This run uses the ASAP7 PDK with modified .lib files. The gates' delay, capacitance and power values were changed, so the results differ from those of the original ASAP7. The other PDK files (.lef, .gds, wire RC) are unchanged.

## src/rtl/risc_controller.sv

```systemverilog
// Instruction-sequencing controller for the 8-bit accumulator CPU.
// Steps the 8-phase fetch/execute cycle and decodes every datapath strobe from phase, opcode and zero.
module risc_controller (
    input  logic       clk,
    input  logic       rst,
    input  logic [2:0] opcode,
    input  logic       zero,
    input  logic       resume,
    output logic       sel,
    output logic       rd,
    output logic       wr,
    output logic       ld_ir,
    output logic       inc_pc,
    output logic       ld_pc,
    output logic       ld_ac,
    output logic       data_e,
    output logic       halt,
    output logic [2:0] phase
);

    typedef enum logic [2:0] {
        INST_ADDR  = 3'd0,
        INST_FETCH = 3'd1,
        INST_LOAD  = 3'd2,
        IDLE       = 3'd3,
        OP_ADDR    = 3'd4,
        OP_FETCH   = 3'd5,
        ALU_OP     = 3'd6,
        STORE      = 3'd7
    } phase_t;

    localparam logic [2:0] OP_HLT = 3'b000;
    localparam logic [2:0] OP_SKZ = 3'b001;
    localparam logic [2:0] OP_ADD = 3'b010;
    localparam logic [2:0] OP_AND = 3'b011;
    localparam logic [2:0] OP_XOR = 3'b100;
    localparam logic [2:0] OP_LDA = 3'b101;
    localparam logic [2:0] OP_STO = 3'b110;
    localparam logic [2:0] OP_JMP = 3'b111;

    phase_t state;
    phase_t state_next;
    logic   halted;
    logic   halted_next;
    logic   alu_op;

    assign alu_op = (opcode == OP_ADD) || (opcode == OP_AND) ||
                    (opcode == OP_XOR) || (opcode == OP_LDA);

    always_ff @(posedge clk) begin
        if (!rst) begin
            state  <= INST_ADDR;
            halted <= 1'b0;
        end else begin
            state  <= state_next;
            halted <= halted_next;
        end
    end

    // A halt parks the counter on OP_ADDR; only resume (or reset) moves it again.
    always_comb begin
        state_next  = state;
        halted_next = halted;
        if (halted) begin
            if (resume) begin
                state_next  = INST_ADDR;
                halted_next = 1'b0;
            end
        end else if (state == OP_ADDR && opcode == OP_HLT) begin
            halted_next = 1'b1;
        end else begin
            state_next = phase_t'(state + 3'd1);
        end
    end

    always_comb begin
        sel    = 1'b0;
        rd     = 1'b0;
        wr     = 1'b0;
        ld_ir  = 1'b0;
        inc_pc = 1'b0;
        ld_pc  = 1'b0;
        ld_ac  = 1'b0;
        data_e = 1'b0;
        halt   = 1'b0;
        phase  = state;
        if (halted) begin
            halt = 1'b1;
        end else begin
            case (state)
                INST_ADDR: begin
                    sel = 1'b1;
                end
                INST_FETCH: begin
                    sel = 1'b1;
                    rd  = 1'b1;
                end
                INST_LOAD, IDLE: begin
                    sel   = 1'b1;
                    rd    = 1'b1;
                    ld_ir = 1'b1;
                end
                OP_ADDR: begin
                    inc_pc = 1'b1;
                    halt   = (opcode == OP_HLT);
                end
                OP_FETCH: begin
                    rd = alu_op;
                end
                ALU_OP: begin
                    rd     = alu_op;
                    inc_pc = (opcode == OP_SKZ) && zero;
                    ld_pc  = (opcode == OP_JMP);
                    data_e = (opcode == OP_STO);
                end
                STORE: begin
                    rd     = alu_op;
                    ld_ac  = alu_op;
                    ld_pc  = (opcode == OP_JMP);
                    wr     = (opcode == OP_STO);
                    data_e = (opcode == OP_STO);
                end
                default: begin
                    sel = 1'b0;
                end
            endcase
        end
    end

endmodule

```

## config.mk

```make
export PLATFORM = asap7
export DESIGN_NAME = risc_controller
export DESIGN_NICKNAME = d
export VERILOG_FILES = /design/src/rtl/risc_controller.sv
export SDC_FILE = /design/constraint.sdc
export NUM_CORES = 1
export LEC_CHECK = 0
export BUFFER_PORTS_ARGS = -buffer_cell BUFx2_ASAP7_75t_R
export CORE_AREA = 1 1 5.1 5.3
export CORNER = TC
export CTS_CLUSTER_DIAMETER = 30
export DETAILED_ROUTE_END_ITERATION = 16
export DIE_AREA = 0 0 6.1 6.3
export GPL_TIMING_DRIVEN = 0
export PLACE_DENSITY_LB_ADDON = 0.1
export SYNTH_ARGS = -nofsm -noshare
export SYNTH_HDL_FRONTEND = slang
export SYNTH_SLANG_ARGS = --single-unit
export TC_NLDM_LIB_FILES = /design/modified/asap7sc7p5t_AO_RVT_TT_nldm_211120.lib /design/modified/asap7sc7p5t_INVBUF_RVT_TT_nldm_220122.lib /design/modified/asap7sc7p5t_OA_RVT_TT_nldm_211120.lib /design/modified/asap7sc7p5t_SIMPLE_RVT_TT_nldm_211120.lib /design/modified/asap7sc7p5t_SEQ_RVT_TT_nldm_220123.lib
```

## constraint.sdc

```tcl
# times in ps, capacitances in fF
create_clock -name clk -period 230 [get_ports clk]
set_input_delay 23 -clock clk [delete_from_list [all_inputs] [get_ports clk]]
set_output_delay 23 -clock clk [all_outputs]
set_load 2 [all_outputs]
```

## asap7_excerpts/config.mk

```make
# From asap7/config.mk (excerpt)
# The design's config.mk overrides what is set with ?=.
export DONT_USE_CELLS          = *x1p*_ASAP7* *xp*_ASAP7*
export DONT_USE_CELLS          += SDF* ICG*
export MIN_ROUTING_LAYER       ?= M2
export MIN_CLK_ROUTING_LAYER   ?= M4
export MAX_ROUTING_LAYER       ?= M7
```

## asap7_excerpts/tech.lef

```lef
# From asap7/lef/asap7_tech_1x_201209.lef (excerpt)
LAYER M1
  TYPE ROUTING ;
  DIRECTION VERTICAL ;
  PITCH 0.036 ;
  WIDTH 0.018 ;
END M1
LAYER M2
  TYPE ROUTING ;
  DIRECTION HORIZONTAL ;
  WIDTH 0.018 ;
  PITCH 0.045 0.036 ;
END M2
LAYER M3
  TYPE ROUTING ;
  DIRECTION VERTICAL ;
  PITCH 0.036 ;
  WIDTH 0.018 ;
END M3
LAYER M4
  TYPE ROUTING ;
  DIRECTION HORIZONTAL ;
  PITCH 0.048 ;
  WIDTH 0.024 ;
END M4
LAYER M5
  TYPE ROUTING ;
  DIRECTION VERTICAL ;
  PITCH 0.048 ;
  WIDTH 0.024 ;
END M5
LAYER M6
  TYPE ROUTING ;
  DIRECTION HORIZONTAL ;
  PITCH 0.064 ;
  WIDTH 0.032 ;
END M6
LAYER M7
  TYPE ROUTING ;
  DIRECTION VERTICAL ;
  PITCH 0.064 ;
  WIDTH 0.032 ;
  TYPE ROUTING ;
  DIRECTION VERTICAL ;
END M7
# From asap7/lef/asap7sc7p5t_28_R_1x_220121a.lef (excerpt)
SITE asap7sc7p5t
  CLASS CORE ;
  SIZE 0.054 BY 0.270 ;
END asap7sc7p5t
```

## asap7_excerpts/setRC.tcl

```tcl
# From asap7/setRC.tcl (excerpt)
# kohm/um and fF/um, for estimates until the routed wires are extracted.
set_layer_rc -layer M2 -resistance 4.62311E-02 -capacitance 1.84542E-01
set_layer_rc -layer M3 -resistance 3.63251E-02 -capacitance 1.53955E-01
set_layer_rc -layer M4 -resistance 2.03083E-02 -capacitance 1.89434E-01
set_layer_rc -layer M5 -resistance 1.93005E-02 -capacitance 1.71593E-01
set_layer_rc -layer M6 -resistance 1.18619E-02 -capacitance 1.76146E-01
set_layer_rc -layer M7 -resistance 1.25311E-02 -capacitance 1.47030E-01
set_wire_rc -signal -resistance 3.23151E-02 -capacitance 1.73323E-01
set_wire_rc -clock -resistance 5.13971E-02 -capacitance 1.44549E-01
```

## asap7_excerpts/modified/cells.lib

```liberty
/* modified .lib (not the original values) */
/* Excerpt of the modified library that the flow read. It holds, for a selection of cell families,
   the type with the most instances after synthesis. It also covers part of the worst setup path
   after layout. Some of that path's arcs have their delay table, with only the index points near
   the path's slews and loads. Further tables are examples, with their first few index points only.
   All files have the units and conditions of the first. Everything else is left out. */
/* /design/modified/asap7sc7p5t_AO_RVT_TT_nldm_211120.lib (modified) */
library (asap7sc7p5t_AO_RVT_TT_nldm_211120) {
  delay_model : table_lookup;
  capacitive_load_unit (1,ff);
  leakage_power_unit : "1pW";
  time_unit : "1ps";
  voltage_unit : "1V";
  nom_voltage : 0.7;
  lu_table_template (delay_template_7x7_x1) {
    variable_1 : input_net_transition;
    variable_2 : total_output_net_capacitance;
  }
  cell (AO33x2_ASAP7_75t_R) {
    area : 0.1458;
    leakage_power () {
      value : 186.6;
    }
    pin (Y) {
      direction : output;
      function : "(A1 * A2 * A3) + (B1 * B2 * B3)";
      timing () {
        related_pin : "A1";
        timing_sense : positive_unate;
        timing_type : combinational;
        cell_rise (delay_template_7x7_x1) {
          index_1 ("5, 10");
          index_2 ("1.44, 2.88, 5.76");
          values ( \
            "28.568, 32.9702, 40.1215", \
            "29.8949, 34.2998, 41.4444" \
          );
        }
      }
    }
    pin (A1) {
      direction : input;
      capacitance : 0.541956;
      rise_capacitance : 0.53659;
      fall_capacitance : 0.541956;
    }
    pin (A2) {
      direction : input;
      capacitance : 0.471863;
      rise_capacitance : 0.471863;
      fall_capacitance : 0.468632;
    }
    pin (A3) {
      direction : input;
      capacitance : 0.508382;
      rise_capacitance : 0.508382;
      fall_capacitance : 0.504614;
    }
    pin (B1) {
      direction : input;
      capacitance : 0.577991;
      rise_capacitance : 0.577585;
      fall_capacitance : 0.577991;
    }
    pin (B2) {
      direction : input;
      capacitance : 0.514677;
      rise_capacitance : 0.514677;
      fall_capacitance : 0.506886;
    }
    pin (B3) {
      direction : input;
      capacitance : 0.537937;
      rise_capacitance : 0.537937;
      fall_capacitance : 0.529396;
    }
  }
}
/* /design/modified/asap7sc7p5t_INVBUF_RVT_TT_nldm_220122.lib (modified) */
library (asap7sc7p5t_INVBUF_RVT_TT_nldm_211120) {
  lu_table_template (delay_template_7x7_x1) {
    variable_1 : input_net_transition;
    variable_2 : total_output_net_capacitance;
  }
  cell (BUFx3_ASAP7_75t_R) {
    area : 0.08748;
    pin (Y) {
      direction : output;
      function : "A";
      timing () {
        related_pin : "A";
        timing_sense : positive_unate;
        timing_type : combinational;
        cell_rise (delay_template_7x7_x1) {
          index_1 ("10, 20");
          index_2 ("1.44, 2.88, 5.76");
          values ( \
            "16.2526, 18.5279, 22.5357", \
            "19.3793, 21.6321, 25.6129" \
          );
        }
      }
    }
    pin (A) {
      direction : input;
      capacitance : 0.805875;
      rise_capacitance : 0.805875;
      fall_capacitance : 0.805844;
    }
  }
  cell (BUFx6f_ASAP7_75t_R) {
    area : 0.1458;
    leakage_power () {
      value : 654.835;
    }
    pin (Y) {
      direction : output;
      function : "A";
      timing () {
        related_pin : "A";
        timing_sense : positive_unate;
        timing_type : combinational;
        cell_fall (delay_template_7x7_x1) {
          index_1 ("10, 20, 40");
          index_2 ("2.88, 5.76, 11.52");
          values ( \
            "16.8015, 18.9394, 22.5184", \
            "20.1974, 22.305, 25.8844", \
            "25.91, 28.1222, 31.8259" \
          );
        }
      }
    }
    pin (A) {
      direction : input;
      capacitance : 1.53967;
      rise_capacitance : 1.53816;
      fall_capacitance : 1.53967;
    }
  }
  cell (INVx1_ASAP7_75t_R) {
    area : 0.04374;
    leakage_power () {
      value : 49.1124;
    }
    pin (Y) {
      direction : output;
      function : "!A";
    }
    pin (A) {
      direction : input;
      capacitance : 0.824504;
      rise_capacitance : 0.824504;
      fall_capacitance : 0.824131;
    }
  }
  cell (INVx6_ASAP7_75t_R) {
    area : 0.11664;
    pin (Y) {
      direction : output;
      function : "!A";
      timing () {
        related_pin : "A";
        timing_sense : negative_unate;
        timing_type : combinational;
        cell_rise (delay_template_7x7_x1) {
          index_1 ("5, 10, 20, 40");
          index_2 ("5.76, 11.52, 23.04");
          values ( \
            "6.21359, 9.39843, 15.6721", \
            "7.72355, 10.8817, 17.1419", \
            "10.2792, 13.9127, 20.2073", \
            "13.8042, 18.8256, 26.289" \
          );
        }
      }
    }
    pin (A) {
      direction : input;
      capacitance : 4.63165;
      rise_capacitance : 4.63165;
      fall_capacitance : 4.63029;
    }
  }
}
/* /design/modified/asap7sc7p5t_OA_RVT_TT_nldm_211120.lib (modified) */
library (asap7sc7p5t_OA_RVT_TT_nldm_211120) {
  lu_table_template (delay_template_7x7_x1) {
    variable_1 : input_net_transition;
    variable_2 : total_output_net_capacitance;
  }
  cell (OAI21x1_ASAP7_75t_R) {
    area : 0.11664;
    leakage_power () {
      value : 229.739;
    }
    pin (Y) {
      direction : output;
      function : "(!A1 * !A2) + (!B)";
      timing () {
        related_pin : "A1";
        timing_sense : negative_unate;
        timing_type : combinational;
        cell_rise (delay_template_7x7_x1) {
          index_1 ("5, 10");
          index_2 ("0.72, 1.44, 2.88");
          values ( \
            "11.2614, 14.3677, 20.5325", \
            "12.915, 16.0524, 22.2562" \
          );
        }
      }
    }
    pin (A1) {
      direction : input;
      capacitance : 1.14577;
      rise_capacitance : 1.14577;
      fall_capacitance : 1.12996;
    }
    pin (A2) {
      direction : input;
      capacitance : 0.981072;
      rise_capacitance : 0.981072;
      fall_capacitance : 0.980995;
    }
    pin (B) {
      direction : input;
      capacitance : 1.28821;
      rise_capacitance : 1.28601;
      fall_capacitance : 1.28821;
    }
  }
}
/* /design/modified/asap7sc7p5t_SIMPLE_RVT_TT_nldm_211120.lib (modified) */
library (asap7sc7p5t_SIMPLE_RVT_TT_nldm_211120) {
  lu_table_template (delay_template_7x7_x1) {
    variable_1 : input_net_transition;
    variable_2 : total_output_net_capacitance;
  }
  power_lut_template (power_template_7x7_x1) {
    variable_1 : input_transition_time;
    variable_2 : total_output_net_capacitance;
  }
  cell (AND2x2_ASAP7_75t_R) {
    area : 0.08748;
    leakage_power () {
      value : 133.31;
    }
    pin (Y) {
      direction : output;
      function : "(A * B)";
      internal_power () {
        related_pin : "B";
        rise_power (power_template_7x7_x1) {
          index_1 ("5, 10");
          index_2 ("1.44, 2.88, 5.76");
          values ( \
            "0.262645, 0.274536, 0.286712", \
            "0.257572, 0.269332, 0.281787" \
          );
        }
      }
    }
    pin (A) {
      direction : input;
      capacitance : 0.473659;
      rise_capacitance : 0.473659;
      fall_capacitance : 0.460701;
    }
    pin (B) {
      direction : input;
      capacitance : 0.515796;
      rise_capacitance : 0.515504;
      fall_capacitance : 0.515796;
    }
  }
  cell (AND3x4_ASAP7_75t_R) {
    area : 0.20412;
    pin (Y) {
      direction : output;
      function : "(A * B * C)";
      timing () {
        related_pin : "C";
        timing_sense : positive_unate;
        timing_type : combinational;
        cell_rise (delay_template_7x7_x1) {
          index_1 ("5, 10");
          index_2 ("2.88, 5.76");
          values ( \
            "37.7739, 43.4773", \
            "39.4169, 45.132" \
          );
        }
      }
    }
    pin (A) {
      direction : input;
      capacitance : 0.975013;
      rise_capacitance : 0.973625;
      fall_capacitance : 0.975013;
    }
    pin (B) {
      direction : input;
      capacitance : 0.933786;
      rise_capacitance : 0.933786;
      fall_capacitance : 0.898045;
    }
    pin (C) {
      direction : input;
      capacitance : 0.965095;
      rise_capacitance : 0.965095;
      fall_capacitance : 0.928316;
    }
  }
  cell (AND4x2_ASAP7_75t_R) {
    area : 0.11664;
    pin (Y) {
      direction : output;
      function : "(A * B * C * D)";
      timing () {
        related_pin : "A";
        timing_sense : positive_unate;
        timing_type : combinational;
        cell_rise (delay_template_7x7_x1) {
          index_1 ("10, 20, 40");
          index_2 ("1.44, 2.88");
          values ( \
            "45.6108, 52.0355", \
            "49.0609, 55.4689", \
            "57.005, 63.3554" \
          );
        }
      }
    }
    pin (A) {
      direction : input;
      capacitance : 0.58222;
      rise_capacitance : 0.581271;
      fall_capacitance : 0.58222;
    }
    pin (B) {
      direction : input;
      capacitance : 0.540132;
      rise_capacitance : 0.540132;
      fall_capacitance : 0.529418;
    }
    pin (C) {
      direction : input;
      capacitance : 0.537709;
      rise_capacitance : 0.537709;
      fall_capacitance : 0.525705;
    }
    pin (D) {
      direction : input;
      capacitance : 0.5545;
      rise_capacitance : 0.5545;
      fall_capacitance : 0.542065;
    }
  }
  cell (NAND2x1_ASAP7_75t_R) {
    area : 0.08748;
    leakage_power () {
      value : 97.622;
    }
    pin (Y) {
      direction : output;
      function : "(!A) + (!B)";
      timing () {
        related_pin : "A";
        timing_sense : negative_unate;
        timing_type : combinational;
        cell_rise (delay_template_7x7_x1) {
          index_1 ("5, 10");
          index_2 ("0.72, 1.44, 2.88");
          values ( \
            "12.7638, 16.4098, 23.521", \
            "14.8738, 18.6394, 25.7269" \
          );
        }
      }
    }
    pin (A) {
      direction : input;
      capacitance : 0.901067;
      rise_capacitance : 0.901067;
      fall_capacitance : 0.868114;
    }
    pin (B) {
      direction : input;
      capacitance : 0.901201;
      rise_capacitance : 0.899847;
      fall_capacitance : 0.901201;
    }
  }
  cell (NOR2x1_ASAP7_75t_R) {
    area : 0.08748;
    leakage_power () {
      value : 100.937;
    }
    pin (Y) {
      direction : output;
      function : "(!A * !B)";
      timing () {
        related_pin : "A";
        timing_sense : negative_unate;
        timing_type : combinational;
        cell_rise (delay_template_7x7_x1) {
          index_1 ("5, 10, 20");
          index_2 ("0.72, 1.44");
          values ( \
            "11.3953, 14.84", \
            "13.2414, 16.7134", \
            "16.1725, 20.0359" \
          );
        }
      }
    }
    pin (A) {
      direction : input;
      capacitance : 1.35184;
      rise_capacitance : 1.30105;
      fall_capacitance : 1.35184;
    }
    pin (B) {
      direction : input;
      capacitance : 1.37319;
      rise_capacitance : 1.37319;
      fall_capacitance : 1.36986;
    }
  }
  cell (OR3x1_ASAP7_75t_R) {
    area : 0.08748;
    leakage_power () {
      value : 173.864;
    }
    pin (Y) {
      direction : output;
      function : "(A) + (B) + (C)";
      timing () {
        related_pin : "A";
        timing_sense : positive_unate;
        timing_type : combinational;
        cell_rise (delay_template_7x7_x1) {
          index_1 ("5, 10, 20");
          index_2 ("0.72, 1.44, 2.88");
          values ( \
            "10.1116, 12.4374, 16.8573", \
            "11.3851, 13.7065, 18.1334", \
            "13.5701, 15.8971, 20.3289" \
          );
        }
      }
    }
    pin (A) {
      direction : input;
      capacitance : 0.768962;
      rise_capacitance : 0.768962;
      fall_capacitance : 0.766236;
    }
    pin (B) {
      direction : input;
      capacitance : 0.718981;
      rise_capacitance : 0.704266;
      fall_capacitance : 0.718981;
    }
    pin (C) {
      direction : input;
      capacitance : 0.719352;
      rise_capacitance : 0.703265;
      fall_capacitance : 0.719352;
    }
  }
  cell (XOR2x2_ASAP7_75t_R) {
    area : 0.16038;
    leakage_power () {
      value : 445.089;
    }
    pin (Y) {
      direction : output;
      function : "(A * !B) + (!A * B)";
      timing () {
        related_pin : "A";
        timing_sense : positive_unate;
        timing_type : combinational;
        when : "!B";
        cell_rise (delay_template_7x7_x1) {
          index_1 ("5, 10");
          index_2 ("1.44, 2.88, 5.76");
          values ( \
            "23.5173, 27.5057, 34.3412", \
            "24.7488, 28.7345, 35.5699" \
          );
        }
      }
      internal_power () {
        related_pin : "B";
        when : "!A";
        rise_power (power_template_7x7_x1) {
          index_1 ("5, 10");
          index_2 ("1.44, 2.88, 5.76");
          values ( \
            "0.207962, 0.214466, 0.22278", \
            "0.205019, 0.211882, 0.220311" \
          );
        }
      }
    }
    pin (A) {
      direction : input;
      capacitance : 0.865587;
      rise_capacitance : 0.788798;
      fall_capacitance : 0.865587;
    }
    pin (B) {
      direction : input;
      capacitance : 0.913709;
      rise_capacitance : 0.913709;
      fall_capacitance : 0.906477;
    }
  }
}
/* /design/modified/asap7sc7p5t_SEQ_RVT_TT_nldm_220123.lib (modified) */
library (asap7sc7p5t_SEQ_RVT_TT_nldm_220123) {
  lu_table_template (delay_template_7x7) {
    variable_1 : input_net_transition;
    variable_2 : total_output_net_capacitance;
  }
  power_lut_template (passive_power_template_7x1) {
    variable_1 : input_transition_time;
  }
  cell (DFFHQNx1_ASAP7_75t_R) {
    area : 0.2916;
    leakage_power () {
      value : 323.929;
    }
    pin (QN) {
      direction : output;
      function : "IQN";
      timing () {
        related_pin : "CLK";
        timing_sense : non_unate;
        timing_type : rising_edge;
        cell_fall (delay_template_7x7) {
          index_1 ("10, 20, 40");
          index_2 ("0.72, 1.44, 2.88");
          values ( \
            "32.9947, 36.6565, 42.4782", \
            "35.2847, 38.9476, 44.768", \
            "39.231, 42.8882, 48.7075" \
          );
        }
      }
    }
    pin (CLK) {
      direction : input;
      capacitance : 0.617157;
      rise_capacitance : 0.616807;
      fall_capacitance : 0.617157;
      internal_power () {
        when : "(!D * !QN)";
        fall_power (passive_power_template_7x1) {
          index_1 ("5, 10");
          values ( \
            "0.889447, 0.884128" \
          );
        }
      }
    }
    pin (D) {
      direction : input;
      capacitance : 0.726469;
      rise_capacitance : 0.726469;
      fall_capacitance : 0.722418;
    }
    ff (IQN,IQNN) {
      clocked_on : "CLK";
      next_state : "!D";
    }
  }
}
```

Results with the modified .lib:
**The excerpt's cells in the synthesized netlist**

Cells by type:

| library cell | count | total area (µm²) |
|---|---|---|
| AND2x2 | 5 | 0.437 |
| DFFHQNx1 | 4 | 1.166 |
| INVx1 | 4 | 0.175 |
| NOR2x1 | 3 | 0.262 |
| XOR2x2 | 2 | 0.321 |
| AND4x2 | 2 | 0.233 |
| OAI21x1 | 2 | 0.233 |
| NAND2x1 | 2 | 0.175 |
| OR3x1 | 2 | 0.175 |
| AO33x2 | 1 | 0.146 |
| BUFx6f | 1 | 0.146 |
| INVx6 | 1 | 0.117 |
| BUFx3 | 1 | 0.087 |
| types not in the excerpt (12) | 13 | 1.487 |
| all cells | 43 | 5.161 |

**Slew, load and delay along the final worst setup path**

Loads are pin plus wire capacitance. Wire resistance can move a delay away from a plain table lookup.

- Path type: register to output
- Clock arrival at the launching flip-flop: 33.7 ps

Arc by arc:

| library cell | arc | edge in and out | wire delay to the input (ps) | input transition (ps) | fanout | output load (fF) | cell delay (ps) | arrival at the output (ps) |
|---|---|---|---|---|---|---|---|---|
| DFFHQNx1 | CLK to QN | rise to fall | 0.0 | 10.2 | 1 | 1.58 | 37.2 | 70.9 |
| BUFx6f | A to Y | fall to fall | 0.1 | 18.3 | 3 | 6.35 | 21.9 | 92.9 |
| INVx6 | A to Y | fall to rise | 0.6 | 11.9 | 3 | 2.27 | 6.2 | 99.7 |
| AND3x4 | C to Y | rise to rise | 0.2 | 5.5 | 4 | 3.20 | 38.4 | 138.3 |
| AND4x2 | A to Y | rise to rise | 0.5 | 20.9 | 1 | 0.84 | 46.7 | 185.5 |
| BUFx3 | A to Y | rise to rise | 0.1 | 18.6 | 1 | 2.24 | 20.1 | 205.7 |

- Arrival: 206.0 ps
- Data required time: 207.0 ps
- Path slack: 1.0 ps

Results with the modified .lib:
==> qor.yml <==
run_status:
  status: "completed"
power_and_ir_drop:
  powerDensity_mw_per_mm2: 11800
  power.leakage_nw: 11.2
  vdd.ir_drop.worst_mv: 1.79
setup_path:
  arrival_ps: 206
  path_max_fanout: 4
  cp_slowest_stage_delay_ps: 47
  crit_path_top_delay_cell: "AND4x2"
  critical_path.cell_chain: "BUFx6f -> INVx6 -> AND3x4 -> AND4x2 -> BUFx3"
  cp-start-kind: "register"
  path_class: "register to output port"
  cp-end-kind: "output port"
  cp.required_ps: 207
logic_synthesis:
  synth_area_leaders: "DFFHQNx1 (23%), AND2x2 (8.5%), XOR2x2 (6.2%), AND5x2 (5.6%), NOR2x1 (5.1%)"
  synthFlopType: "DFFHQNx1"
  syn_avg_cell_area_sq_um: 0.120
  synth_top_area_frac: 0.226
  ys_warn_count: 1
  synth-seq-cells: 4
  seq_area_frac_synth: 0.226
  ys_async_sr_fraction: 0
  yosys.cell_types.count: 25
  syn-cell-area_sq_um: 5.16
  yosys.area.top_type: "DFFHQNx1"
  syn_inst: 43
  synth.top_cells.by_count: "AND2x2 (5), DFFHQNx1 (4), INVx1 (4)"
  syn-num-nets: 50
  synth_most_common_cell: "AND2x2"
route:
  wl_um: 123
  wl_m2_um: 42
  route.m3.wl_um: 53
  wl_per_cell_um: 1.24
  drt-vias-per-instance: 4.78
  vias: 473
  ant_nets: 0
  route.m4.wl_um: 17
  drtPass1Iterations: 2
  drc: 0
  drt_iter0_markers: 3
clocking:
  cts_max_level: 1
  clock-sinks: 4
  clock_latency_ps: 34
  cts_made_buffers: 3
  cts_tree: "done"
  cts_max_path_buffers: 2
  cts.hold.buffers_added: 0
  cts_root_buf: "BUFx2"
  clk_pin_slew_worst_paths_ps: 11
place:
  placed_area_sq_um: 7.35
  dp.final_hpwl_um: 90
  io_buffers: 18
  dp.cells: 91
  place_congestion: 0.485
finish:
  n_antenna_cell: 0
  fill_cells: 119
  area_growth_pct: 59.9
  fin_area_sq_um: 8.25
  fin_cells: 99
  drive_above_1_share: 0.681
  nNetsFinal: 78
  fin_util: 0.503
floorplan:
  die_y_um: 6.30
  die_x_um: 6.10
  io_pins: 19
  core_sq_um: 16.4
  initial_core_util: 0.315
  row_count: 15
  dieArea_sq_um: 38.4
sta:
  fmax_mhz: 4370
  hold_violations: 0
  finalSetupViolCount: 0
  worst_hold_slack_ps: 16.0
  drv_slew: 0
  worstMarginPinSlew_ps: 44.2
  fin_crit_sh: 0.996
  finClkSkew_ps: 1.54
  rsz0062_at_grt: "true"
  maxSlewHeadroom: 0.862
  fin_crit_ps: 229
global_routing:
  track_usage: 0.0414
  grt_max_degree: 11
  grt_pass1_vias: 496
  grt_remaining_overflow: 0
  grt_pass1_wl_um: 201
run:
  maxCapViolations: 0
worst_hold_path:
  holdCritPathClass: "input pin to register"
==> final timing paths <==
check | slack [ps] | end | cells past startpoint | startpoint
max | 1 | data_e | 5 | phase[1]
min | 16 | halted | 3 | rst
max reg2reg | 23 | phase[1] | 7 | phase[1]
min reg2reg | 83 | halted | 2 | halted
==> through the flow <==
stage	power [mW]	worst slack, ps	setup TNS [ps]
floorplan	0.0603	34.6	0
global placement	0.0694	12.8	0
detailed placement	0.0693	13.5	0
CTS	0.0966	-1.70	-1.70
global route	0.0997	-4.94	-18.0
finish	0.0972	1.02	0
==> state kept, by name, indices dropped and copies added, names as in the netlist <==
register	count
phase	3
halted	1
==> worst max-delay path, delay by kind of cell, from the launching register on <==
family	cells	cell delay, ps
buffers and inverters	3	48
DFF	1	37
and+or+nand+nor	2	85
==> per-layer routing <==
layer / GRT usage / part of all wire
M2: 0.0829 / 0.34
M3: 0.0716 / 0.43
M4: 0.0206 / 0.14
M5: 0.0305 / 0.081
M6: 0 / 0
M7: 0 / 0
==> report_power, final <==
| group | internal (mW) | switching [mW] |
|---|---|---|
| registers | 0.0356 | 0.00106 |
| clock network | 0.0137 | 0.0100 |
| logic | 0.0205 | 0.0164 |
| total | 0.0697 | 0.0275 |
==> cell families (layout without fill, tap and decap cells) <==
group,after synthesis,after routing,share of synthesized area
xor gates and xnor gates,2,2,0.0621
and+or+nand+nor,20,20,0.401
buffers and inverters,9,35,0.130
AOI/OAI and AO/OA,8,8,0.181
DFF,4,4,0.226
==> placed cells by master (no fill, tap or decap), types with 2 or more instances in the layout <==
cell / netlist / final
AND2x2: 5 / 5
AND3x1: 2 / 2
BUFx3: 1 / 11
OAI21x1: 2 / 2
OR3x1: 2 / 2
NOR2x1: 3 / 3
XOR2x2: 2 / 2
DFFHQNx1: 4 / 3
AND4x2: 2 / 2
INVx1: 4 / 4
BUFx2: 1 / 17
==> layout make-up <==
class | count | area (sq um) | area share
multi-input cells | 30 | 3.48 | 0.422
repair buffers | 23 | 1.82 | 0.221
flip-flops and latches | 4 | 1.18 | 0.143
well taps | 30 | 0.875 | 0.106
inverters | 6 | 0.365 | 0.0442
plain buffers | 3 | 0.306 | 0.0371
clock buffers | 3 | 0.219 | 0.0265
==> timing repair <==
action                                  CTS  global route
endpoints found under the setup margin    4             5
gates resized for setup                   5             3
hold endpoints to repair                  0             0
setup buffers                             4             1
pin swaps                                 3             3
(Power assumes the default switching activity.)
